$ cat config.mk
export PLATFORM = ihp-sg13g2
export DESIGN_NAME = fetch_controller
export DESIGN_NICKNAME = d
export VERILOG_FILES = /design/src/rtl/fetch_pkg.sv /design/src/rtl/fetch_buffer.sv /design/src/rtl/fetch_controller.sv
export SDC_FILE = /design/constraint.sdc
export NUM_CORES = 1
export LEC_CHECK = 0
export BUFFER_PORTS_ARGS = -buffer_cell sg13g2_buf_2
export CORE_MARGIN = 25
export CORE_UTILIZATION = 60
export CTS_BUF_LIST = sg13g2_buf_4 sg13g2_buf_8
export CTS_CLUSTER_SIZE = 5
export DETAILED_ROUTE_END_ITERATION = 7
export GPL_TIMING_DRIVEN = 0
export PLACE_DENSITY_LB_ADDON = 0.12
export SYNTH_ARGS = -nofsm -noshare
export SYNTH_HDL_FRONTEND = slang
export SYNTH_SLANG_ARGS = --single-unit
$ cat constraint.sdc
create_clock -name clk -period 4.1 [get_ports clk]
set_input_delay 0.615 -clock clk [delete_from_list [all_inputs] [get_ports clk]]
set_output_delay 0.615 -clock clk [all_outputs]
set_load 0.05 [all_outputs]
$ cat src/rtl/fetch_pkg.sv
// Shared types and constants for the instruction-fetch sequencer.
// Optional feature macro: FETCH_MISALIGN_CHECK_EN (see fetch_controller).
package fetch_pkg;

  localparam int INSTR_W     = 32;
  localparam int ADDR_W      = 64;
  localparam int FETCH_DEPTH = 2;

  // Sequencer states; FS_FAULT is only reachable with FETCH_MISALIGN_CHECK_EN.
  typedef enum logic [1:0] {
    FS_RUN   = 2'd0,
    FS_END   = 2'd1,
    FS_FAULT = 2'd2
  } fetch_state_e;

  // One buffered fetch: instruction word plus the byte address it came from.
  typedef struct packed {
    logic [INSTR_W-1:0] instr;
    logic [ADDR_W-1:0]  pc;
  } fetch_entry_t;

endpackage

$ cat src/rtl/fetch_buffer.sv
// Two-entry synchronous FIFO holding fetched words for decode.
// Flush has priority over push and pop. Push while full is accepted
// only when a pop happens in the same cycle (order is preserved).
module fetch_buffer
  import fetch_pkg::*;
(
  input  logic         clk,
  input  logic         reset,
  input  logic         push,
  input  logic         pop,
  input  logic         flush,
  input  fetch_entry_t wr_entry,
  output fetch_entry_t head,
  output logic [1:0]   count
);

  fetch_entry_t mem [FETCH_DEPTH];
  logic         rd_ptr;
  logic         wr_ptr;
  logic         pop_ok;
  logic         push_ok;

  assign pop_ok  = pop && (count != 2'd0);
  assign push_ok = push && ((count < 2'(FETCH_DEPTH)) || pop_ok);

  // Head is forced to zero when empty so out_* read zero with out_valid low.
  always_comb begin
    head = '0;
    if (count != 2'd0) head = mem[rd_ptr];
  end

  // Storage, pointers and occupancy; flush empties without touching storage.
  always_ff @(posedge clk or negedge reset) begin
    if (!reset) begin
      for (int i = 0; i < FETCH_DEPTH; i++) mem[i] <= '0;
      rd_ptr <= 1'b0;
      wr_ptr <= 1'b0;
      count  <= 2'd0;
    end else if (flush) begin
      rd_ptr <= 1'b0;
      wr_ptr <= 1'b0;
      count  <= 2'd0;
    end else begin
      if (push_ok) begin
        mem[wr_ptr] <= wr_entry;
        wr_ptr      <= ~wr_ptr;
      end
      if (pop_ok) rd_ptr <= ~rd_ptr;
      count <= count + {1'b0, push_ok} - {1'b0, pop_ok};
    end
  end

endmodule

$ cat src/rtl/fetch_controller.sv
// Instruction-fetch sequencer: owns the PC, reads the combinational
// instruction memory, buffers words in fetch_buffer and hands them to decode.
// Optional feature macro: FETCH_MISALIGN_CHECK_EN -- misaligned redirects
// trap into a sticky FAULT state instead of being silently aligned.
//
// Handshake: out_valid/out_ready follow strict valid/ready semantics. A word
// transfers on a rising edge where both are high; while out_valid is high and
// out_ready is low, out_instr/out_pc hold steady. out_valid never depends on
// out_ready. A redirect discards the buffer, including any same-cycle transfer.
module fetch_controller
  import fetch_pkg::*;
#(
  parameter int unsigned       MEM_BYTES = 16,
  parameter logic [ADDR_W-1:0] RESET_PC  = '0
) (
  input  logic               clk,
  input  logic               reset,
  output logic [ADDR_W-1:0]  imem_addr,
  input  logic [INSTR_W-1:0] imem_instr,
  input  logic               redirect_valid,
  input  logic [ADDR_W-1:0]  redirect_pc,
  output logic               out_valid,
  input  logic               out_ready,
  output logic [INSTR_W-1:0] out_instr,
  output logic [ADDR_W-1:0]  out_pc,
  output logic               done,
  output logic               fetch_fault,
  output logic [1:0]         state_dbg
);

  localparam logic [1:0] ST_RUN   = 2'd0;
  localparam logic [1:0] ST_END   = 2'd1;
`ifdef FETCH_MISALIGN_CHECK_EN
  localparam logic [1:0] ST_FAULT = 2'd2;
`endif

  // 65-bit comparisons so the PC+4/PC+8 checks never wrap.
  localparam logic [ADDR_W:0] MEM_LIMIT = (ADDR_W+1)'(MEM_BYTES);

  logic [ADDR_W-1:0] pc;
  logic [1:0]        state;
  logic [ADDR_W:0]   pc_next4;
  logic [ADDR_W:0]   pc_next8;
  logic              fits_now;
  logic              pop;
  logic              push;
  logic [ADDR_W-1:0] redirect_tgt;
  logic              misaligned;
  logic [1:0]        count;
  fetch_entry_t      wr_entry;
  fetch_entry_t      head;

  assign pc_next4 = {1'b0, pc} + (ADDR_W+1)'(4);
  assign pc_next8 = {1'b0, pc} + (ADDR_W+1)'(8);
  assign fits_now = (pc_next4 <= MEM_LIMIT);

  assign pop  = out_valid && out_ready;
  assign push = (state == ST_RUN) && !redirect_valid && fits_now &&
                ((count < 2'(FETCH_DEPTH)) || pop);

`ifdef FETCH_MISALIGN_CHECK_EN
  assign redirect_tgt = redirect_pc;
  assign misaligned   = |redirect_pc[1:0];
`else
  logic unused_low_bits;
  assign unused_low_bits = ^redirect_pc[1:0];
  assign redirect_tgt    = {redirect_pc[ADDR_W-1:2], 2'b00};
  assign misaligned      = 1'b0;
`endif

  assign wr_entry.instr = imem_instr;
  assign wr_entry.pc    = pc;

  fetch_buffer u_buffer (
    .clk      (clk),
    .reset    (reset),
    .push     (push),
    .pop      (pop),
    .flush    (redirect_valid),
    .wr_entry (wr_entry),
    .head     (head),
    .count    (count)
  );

  assign imem_addr = pc;
  assign out_valid = (count != 2'd0);
  assign out_instr = head.instr;
  assign out_pc    = head.pc;
  assign done      = (state == ST_END) && (count == 2'd0);
  assign state_dbg = state;

  // PC and state: redirect wins, otherwise RUN pushes until the image ends.
  always_ff @(posedge clk or negedge reset) begin
    if (!reset) begin
      pc    <= RESET_PC;
      state <= ST_RUN;
    end else if (redirect_valid) begin
      pc <= redirect_tgt;
`ifdef FETCH_MISALIGN_CHECK_EN
      state <= misaligned ? ST_FAULT : ST_RUN;
`else
      state <= ST_RUN;
`endif
    end else if (state == ST_RUN) begin
      if (!fits_now) begin
        state <= ST_END;
      end else if (push) begin
        pc <= pc_next4[ADDR_W-1:0];
        if (pc_next8 > MEM_LIMIT) state <= ST_END;
      end
    end
  end

`ifdef FETCH_MISALIGN_CHECK_EN
  // Sticky fault flag: set by a misaligned redirect, cleared by an aligned one.
  always_ff @(posedge clk or negedge reset) begin
    if (!reset) fetch_fault <= 1'b0;
    else if (redirect_valid) fetch_fault <= misaligned;
  end
`else
  assign fetch_fault = 1'b0;
`endif

endmodule

==> results of run 1 <==
[layout make-up]
cell class,instances,area (µm²)
Buffer,147,1650
Clock buffer,65,1530
Fill cell,1829,11000
Inverter,27,147
Multi-Input combinational cell,991,10400
Sequential cell,255,12500
Tie cell,6,43.5
Timing Repair Buffer,387,3270
[metrics by stage]
step	utilization, %	power (mW)	hold WS, ns	std cells
global route	72.9	5.98	0.278	1878
CTS	72.9	5.83	0.272	1878
floorplan	-	3.77	0.255	1426
detailed placement	69.1	3.98	0.265	1813
global placement	66.7	3.97	0.264	1681
finish	72.9	5.83	0.270	1878
[registers in the layout, indices dropped and copies added (netlist names)]
register / flops
imem_addr: 62
state_dbg: 1
u_buffer.count: 2
u_buffer.mem: 188
u_buffer.rd_ptr: 1
u_buffer.wr_ptr: 1
[routing by layer]
metal	GRT usage, %	part of all wire [%]	vias up
Metal2	28.2	47	5722
Metal1	-	-	5982
Metal3	21.2	48	421
Metal5	0	0.061	-
Metal4	0.538	4.8	7
[critical path: cells and delay by family (launching register included)]
family                 cells  cell delay, ns
DFF                        1            0.18
and+or+nand+nor            8            1.48
muxes                      1            0.17
buffers and inverters     11            1.81
[power by group through the flow]
| stage | Clock [mW] | Sequential, mW | Combinational (mW) |
|---|---|---|---|
| after global routing | 1.98 | 3.45 | 0.546 |
| after detailed placement | 0 | 3.48 | 0.503 |
| final | 1.87 | 3.45 | 0.510 |
| after CTS | 1.87 | 3.45 | 0.505 |
| after global placement | 0 | 3.50 | 0.473 |
| after floorplan | 0 | 3.57 | 0.200 |
[final timing paths]
check	from	end	slack [ns]
setup / recovery	imem_addr[34]$_DFFE_PN0P_	u_buffer.mem[130]$_DFFE_PN0P_	0.33
hold / removal	u_buffer.mem[53]$_DFFE_PN0P_	u_buffer.mem[53]$_DFFE_PN0P_	0.27
setup reg to reg	imem_addr[34]$_DFFE_PN0P_	u_buffer.mem[130]$_DFFE_PN0P_	0.33
hold reg to reg	u_buffer.mem[53]$_DFFE_PN0P_	u_buffer.mem[53]$_DFFE_PN0P_	0.27
max in group asynchronous	reset	imem_addr[27]$_DFFE_PN0P_	2.46
min in group asynchronous	reset	imem_addr[42]$_DFFE_PN0P_	0.82
[synthesized netlist by cell type (8+ instances only)]
library cell    n
nor2b_1       124
nor3_1         33
buf_8          21
xnor2_1        17
a21oi_1       120
nor4_1         20
and2_1         14
nor4_2          8
and3_1          9
buf_1          80
nand4_1        56
and4_1         16
a22oi_1        10
o21ai_1        55
or4_1          10
nand2b_1      102
buf_2          29
nand2_1       152
inv_1          27
xor2_1         12
mux2_1        116
nand3_1        45
buf_4          15
dfrbpq_1      255
a21o_1          9
nor2_1         44
[logic make-up after synthesis]
group           Yosys count
simple gates            647
flops                   255
compound gates          199
buf+inv                 174
mux                     116
xor+xnor                 29
other cells               1
==> summary.md, run 1 <==
| Metric | Value |
|---|---|
| Status | completed |
| Max Clk Rate | 265 MHz |
| Cell Area, Synth | 24,700 µm² |
| Setup-failing EPs final | 0 |
| Sequential share of the synthesized area | 50.6% |
| Int Power | 4.75 mW |
| Part of the cycle the worst path needs | 92.0% |
| CP endpoint kind | flip-flop |
| Pins over their fanout limit | 0 |
| Violation count after the first detailed-route iteration | 706 |
| Largest cells by area after synthesis | dfrbpq_1 51%, mux2_1 8.5%, nor2b_1 4.6% |
| GRT Total Usage | 12.3% |
| Metal3 wire len | 29,600 µm |
| FF+latch count, synth | 255 |
| Final antenna-violating net count | 0 |
| Avg Inst Size Synth | 17.4 µm² |
| Compound-gate portion of the synthesized area | 7.63% |
| Vias/cell | 6.46 |
| CP Data Arrival Time | 3.94 ns |
| TritonCTS clock tree | built |
| Initial Util | 60.9% |
| Die Area | 63,900 µm² |
| Clock power frac | 32.1% |
| 1st-pass router iterations | 5 |
| Setup Fix Bufs, Post-CTS | 0 |
| Dpl cell area | 28,000 µm² |
| Max cap viols | 0 |
| Metal4 wire len | 2930 µm |
| Mux cell area share after synthesis | 8.53% |
| Largest net degree at the start of global routing | 9 |
| Final Instance Area | 29,500 µm² |
| Crit-path max FO | 8 |
| Library cells used by synthesis | 34 |
| Fin Setup TNS | 0 ns |
| Largest family of logic cells by synthesized area | simple AND/OR/NAND/NOR gates |
| Share of post-route cells with drive strength above 1 | 21.2% |
| Pwr dens | 198 nW/µm² |
| Initial antenna violation count | 0 |
| Number of antenna repair diodes | 0 |
| Rows | 53 |
| Synth warnings | 1 |
| Final clock skew | 0.0220 ns |
| Gr ovfl total | 0 |
| Setup slack after layout | 0.330 ns |
| Cell leakage power | 872 nW |
| Die span in x | 253 µm |
| Sequential share of power | 59.1% |
| Bufs on Longest Clock Path | 3 |
| Min Tclk post-route | 3.77 ns |
| Hold depth | 1 |
| Main flop type after synthesis | dfrbpq_1 |
| Worst-path clk slew | 0.03 ns |
| Hold buffers post-CTS | 0 |
| Simple-Gate Fraction of Synth Area | 24.2% |
| Gpl congestion | 0.560 |
| Metal2 wire length | 28,500 µm |
| Vias | 12,132 |
| Vias in the first global route | 12,604 |
| Post_cts resized | 0 |
| CP required | 4.27 ns |
| Tap cells | 0 |
| Slew Viols, Final | 0 |
| Crit path largest cell delay | 0.34 ns |
| Clock Sinks | 255 |
| Crit Path Category | reg -> reg |
| Post-Syn Instances | 1,421 |
| Commonest cells after routing, fill and taps aside | 285 x buf_2, 255 x dfrbpq_1, 211 x buf_1, 152 x nand2_1, 124 x nor2b_1 |
| Drc violations | 0 |
| Worst vdd ir | 4.98 mV |
| Dpl hpwl | 48,800 µm |
| Total CTS buffers | 60 |
| Die Ht | 253 µm |
| Hold Crit Class | reg -> reg |
| Worst Tran Pin Value | 0.451 ns |
| Crit-path most repeated cell | buf_1 |
| Area grow syn2layout | 19.6% |
| Yosys top cell area share | 50.6% |
| WL final | 61,100 µm |
| Endpoints failing hold | 0 |
| Core box area | 40,500 µm² |
| First-pass GRT wire length | 92,500 µm |
| Worst-skew pair later-pin latency | 0.31 ns |
| Reg2Reg Depth | 20 |
| Net switching power | 1.09 mW |
| # H-tree levels | 3 |
| # IOs | 265 |
| Switching portion of total power | 18.6% |
| Root Buffer | buf_8 |
| PortBufs | 255 |
| Slew margin rel. | 82.0% |
| CP Cell Sequence | buf_4, buf_1, nand4_1, nor4_2, buf_1, and4_1, buf_1, buf_1, nand3_1, mux2_1, nand4_1, or4_1, buf_4, nor4_2, buf_8, buf_16, buf_1, buf_8, buf_1, nor2b_1 |
| Xor-xnor portion of the synthesized cell area | 1.71% |
| Combinational power share | 8.7% |
| Critical path launch point type | flip-flop |
| CP max stage cell | buf_1 |
| RSZ-0062 raised after global routing | false |
| WL/cell | 32.6 µm |
| Pre-CTS setup slack | 0.325 ns |
| Cell type with the largest total area after synthesis | dfrbpq_1 |
| Commonest non-fill, non-tap cell in the layout | buf_2 |
| Final nets | 1,975 |
No activity file was read; power rests on OpenSTA's default activity.
==> run 2, diff against run 1 <==
--- a/config.mk
+++ b/config.mk
@@ -5,6 +5,7 @@
 export SDC_FILE = /design/constraint.sdc
 export NUM_CORES = 1
 export LEC_CHECK = 0
+export ABC_AREA = 1
 export BUFFER_PORTS_ARGS = -buffer_cell sg13g2_buf_2
 export CORE_MARGIN = 25
 export CORE_UTILIZATION = 60
==> summary.md, run 2 <==
| Metric | Value |
|---|---|
| Avg Inst Size Synth | 14.0 µm² (was 17.4 µm²) |
| Die span in x | 258 µm (was 253 µm) |
| Cell Area, Synth | 26,000 µm² (was 24,700 µm²) |
| WL/cell | 28.1 µm (was 32.6 µm) |
| Rows | 54 (was 53) |
| Max Clk Rate | 311 MHz (was 265 MHz) |
| Crit-path max FO | 8 (unchanged) |
| CP required | 4.27 ns (about the same) |
| Vias in the first global route | 14,010 (was 12,604) |
| Share of post-route cells with drive strength above 1 | 17.7% (was 21.2%) |
| Most numerous cell in the Yosys netlist | nand2_1 (was dfrbpq_1) |
| Hold buffers post-CTS | 0 (unchanged) |
| Die Ht | 258 µm (was 253 µm) |
| Root Buffer | buf_8 (unchanged) |
| Dpl hpwl | 52,900 µm (was 48,800 µm) |
| Endpoints failing hold | 0 (unchanged) |
| CP Cell Sequence | buf_4, buf_1, inv_2, nor2_1, nand2_1, nor2b_1, nand3b_1, nor2_1, nor2_1, a21oi_1, nand2_1, nor2_1, nand3_1, nor3_2, nand4_1, buf_4, buf_1, inv_4, buf_8, buf_1, nor2b_1 (was buf_4, buf_1, nand4_1, nor4_2, buf_1, and4_1, buf_1, buf_1, nand3_1, mux2_1, nand4_1, or4_1, buf_4, nor4_2, buf_8, buf_16, buf_1, buf_8, buf_1, nor2b_1) |
| Pre-CTS setup slack | 0.945 ns (was 0.325 ns) |
| Core box area | 42,300 µm² (was 40,500 µm²) |
| Final clock skew | 0.0146 ns (was 0.0220 ns) |
| Die Area | 66,600 µm² (was 63,900 µm²) |
| Commonest cells after routing, fill and taps aside | 473 x nand2_1, 271 x buf_2, 255 x dfrbpq_1, 213 x buf_1, 197 x nand3_1 (was 285 x buf_2, 255 x dfrbpq_1, 211 x buf_1, 152 x nand2_1, 124 x nor2b_1) |
| Slew Viols, Final | 0 (unchanged) |
| CP max stage cell | nand3b_1 (was buf_1) |
| Fin Setup TNS | 0 ns (unchanged) |
| Combinational power share | 9.1% (was 8.7%) |
| Setup slack after layout | 0.887 ns (was 0.330 ns) |
| RSZ-0062 raised after global routing | false (unchanged) |
| Worst vdd ir | 5.48 mV (was 4.98 mV) |
| 1st-pass router iterations | 5 (unchanged) |
| Setup Fix Bufs, Post-CTS | 0 (unchanged) |
| Layout fillers | 2,022 (was 1,829) |
| CP endpoint kind | flip-flop (unchanged) |
| Part of the cycle the worst path needs | 78.4% (was 92.0%) |
| Vias/cell | 5.94 (was 6.46) |
| Post-Syn Instances | 1,859 (was 1,421) |
| Final antenna-violating net count | 0 (unchanged) |
| Slew margin rel. | 84.3% (was 82.0%) |
| PortBufs | 255 (unchanged) |
| Synth cell count leaders | 473 x nand2_1, 255 x dfrbpq_1, 197 x nand3_1 (was 255 x dfrbpq_1, 152 x nand2_1, 124 x nor2b_1) |
| Hold Crit Class | reg -> reg (unchanged) |
| Violation count after the first detailed-route iteration | 805 (was 706) |
| TritonCTS clock tree | built (unchanged) |
| # H-tree levels | 3 (unchanged) |
| Pins over their fanout limit | 0 (unchanged) |
| Sequential share of the synthesized area | 48.1% (was 50.6%) |
| Max cap viols | 0 (unchanged) |
| Clock power frac | 32.5% (was 32.1%) |
| Net switching power | 1.12 mW (was 1.09 mW) |
| Yosys top cell area share | 48.1% (was 50.6%) |
| Clock Sinks | 255 (unchanged) |
| Gr ovfl total | 0 (unchanged) |
| Status | completed (unchanged) |
| # IOs | 265 (unchanged) |
| Number of antenna repair diodes | 0 (unchanged) |
| Critical path launch point type | flip-flop (unchanged) |
| Switching portion of total power | 19.4% (was 18.6%) |
| Drc violations | 0 (unchanged) |
| Fin util | 72.9% (about the same) |
| Int Power | 4.67 mW (was 4.75 mW) |
| Pwr dens | 188 nW/µm² (was 198 nW/µm²) |
| Vias | 13,817 (was 12,132) |
| Initial antenna violation count | 0 (unchanged) |
| Gpl congestion | 0.589 (was 0.560) |
| Sequential share of power | 58.4% (was 59.1%) |
| Library cells used by synthesis | 31 (was 34) |
| Crit path largest cell delay | 0.24 ns (was 0.34 ns) |
| Pwr Total | 5.79 mW (was 5.83 mW) |
| WL final | 65,200 µm (was 61,100 µm) |
| Final nets | 2,422 (was 1,975) |
| GRT Total Usage | 12.7% (was 12.3%) |
| Area grow syn2layout | 18.9% (was 19.6%) |
| Setup-failing EPs final | 0 (unchanged) |
| Worst-skew pair later-pin latency | 0.30 ns (was 0.31 ns) |
| Largest net degree at the start of global routing | 9 (unchanged) |
| Largest cells by area after synthesis | dfrbpq_1 48%, nand2_1 13%, nand3_1 6.9% (was dfrbpq_1 51%, mux2_1 8.5%, nor2b_1 4.6%) |
| Initial Util | 61.3% (was 60.9%) |
| Top reg by flops | u_buffer.mem (unchanged) |
| First-pass GRT wire length | 97,600 µm (was 92,500 µm) |
| Crit Path Category | reg -> reg (unchanged) |
| Tap cells | 0 (unchanged) |
| FF+latch count, synth | 255 (unchanged) |
| Synth warnings | 1 (unchanged) |
| Total CTS buffers | 60 (unchanged) |
| Number of flip-flops in the largest register | 188 (unchanged) |
| Main flop type after synthesis | dfrbpq_1 (unchanged) |
| Worst Tran Pin Value | 0.393 ns (was 0.451 ns) |
| Cell leakage power | 900 nW (was 872 nW) |
| Area occupied by multi-input gates | 11,100 µm² (was 10,400 µm²) |
| Min Tclk post-route | 3.21 ns (was 3.77 ns) |
| CP Data Arrival Time | 3.38 ns (was 3.94 ns) |
| Buf+Inv Stages, Crit Path | 8 (was 11) |
| Bufs on Longest Clock Path | 3 (unchanged) |
| Sequential standard cell area | 12,500 µm² (unchanged) |
| Crit-path most repeated cell | nor2_1 (was buf_1) |
| Post_cts resized | 0 (unchanged) |
| Commonest non-fill, non-tap cell in the layout | nand2_1 (was buf_2) |
| Worst-path clk slew | 0.03 ns (about the same) |
| Cell family with most CP delay | simple AND/OR/NAND/NOR gates (was buffers and inverters) |
| Cell type with the largest total area after synthesis | dfrbpq_1 (unchanged) |
==> run 2: final timing paths <==
path                                            endpoint  slack [ns]  depth (start not counted)                   startpoint
max                        u_buffer.mem[116]$_DFFE_PN0P_        0.89                         21     imem_addr[2]$_DFFE_PN0P_
min                          u_buffer.mem[8]$_DFFE_PN0P_        0.27                          2  u_buffer.mem[8]$_DFFE_PN0P_
max reg2reg                u_buffer.mem[116]$_DFFE_PN0P_        0.89                         21     imem_addr[2]$_DFFE_PN0P_
min reg2reg                  u_buffer.mem[8]$_DFFE_PN0P_        0.27                          2  u_buffer.mem[8]$_DFFE_PN0P_
max in group asynchronous      imem_addr[51]$_DFFE_PN0P_        2.38                          6                        reset
min in group asynchronous      imem_addr[27]$_DFFE_PN0P_        0.76                          2                        reset
==> run 2: worst register-to-register path, stage by stage (launching register included) <==
cell,delay [ns]
dfrbpq_1,0.18
buf_4,0.09
buf_1,0.21
inv_2,0.16
nor2_1,0.14
nand2_1,0.15
nor2b_1,0.14
nand3b_1,0.24
nor2_1,0.14
nor2_1,0.08
a21oi_1,0.12
nand2_1,0.07
nor2_1,0.11
nand3_1,0.12
nor3_2,0.19
nand4_1,0.13
buf_4,0.12
buf_1,0.20
inv_4,0.15
buf_8,0.11
buf_1,0.16
nor2b_1,0.07
==> run 2: cell type report <==
type	instances	share of cell area [%]
tie	6	0.141
sequential	255	40.5
clock buffer	65	4.97
buffer	124	4.63
multi-input combinational	1304	35.8
inverter	175	3.13
timing repair buffer	396	10.8
==> run 2: logic make-up (layout without fill, tap and decap cells) <==
kind of cell,Yosys count,count (layout),synth area share [%]
xor gates and xnor gates,43,43,2.40
buffers and inverters,299,760,9.23
and+or+nand+nor,1034,1034,32.2
AOI/OAI and AO/OA,227,227,7.97
DFF,255,255,48.1
other,1,6,0.0280
==> run 2: power by group through the flow <==
stage	logic (mW)	clock network, mW	registers (mW)
after floorplan	0.227	0	3.48
after global placement	0.493	0	3.43
after detailed placement	0.522	0	3.40
after CTS	0.523	1.88	3.38
after global routing	0.570	1.98	3.38
final	0.528	1.88	3.38
==> run 2: per-stage QoR <==
step	area, µm²	hold WS [ns]	instances
detailed placement	29300	0.265	2260
finish	30900	0.272	2325
global placement	28300	0.262	2119
CTS	30900	0.273	2325
floorplan	26000	0.253	1864
global route	30900	0.281	2325
==> run 2: layer usage <==
| layer | up-vias | global-route usage, % | routed length [µm] |
|---|---|---|---|
| Metal1 | 7040 | - | - |
| Metal2 | 6278 | 29.6 | 31400 |
| Metal3 | 497 | 21.2 | 30300 |
| Metal4 | 2 | 0.874 | 3590 |
| Metal5 | - | 0 | 32 |
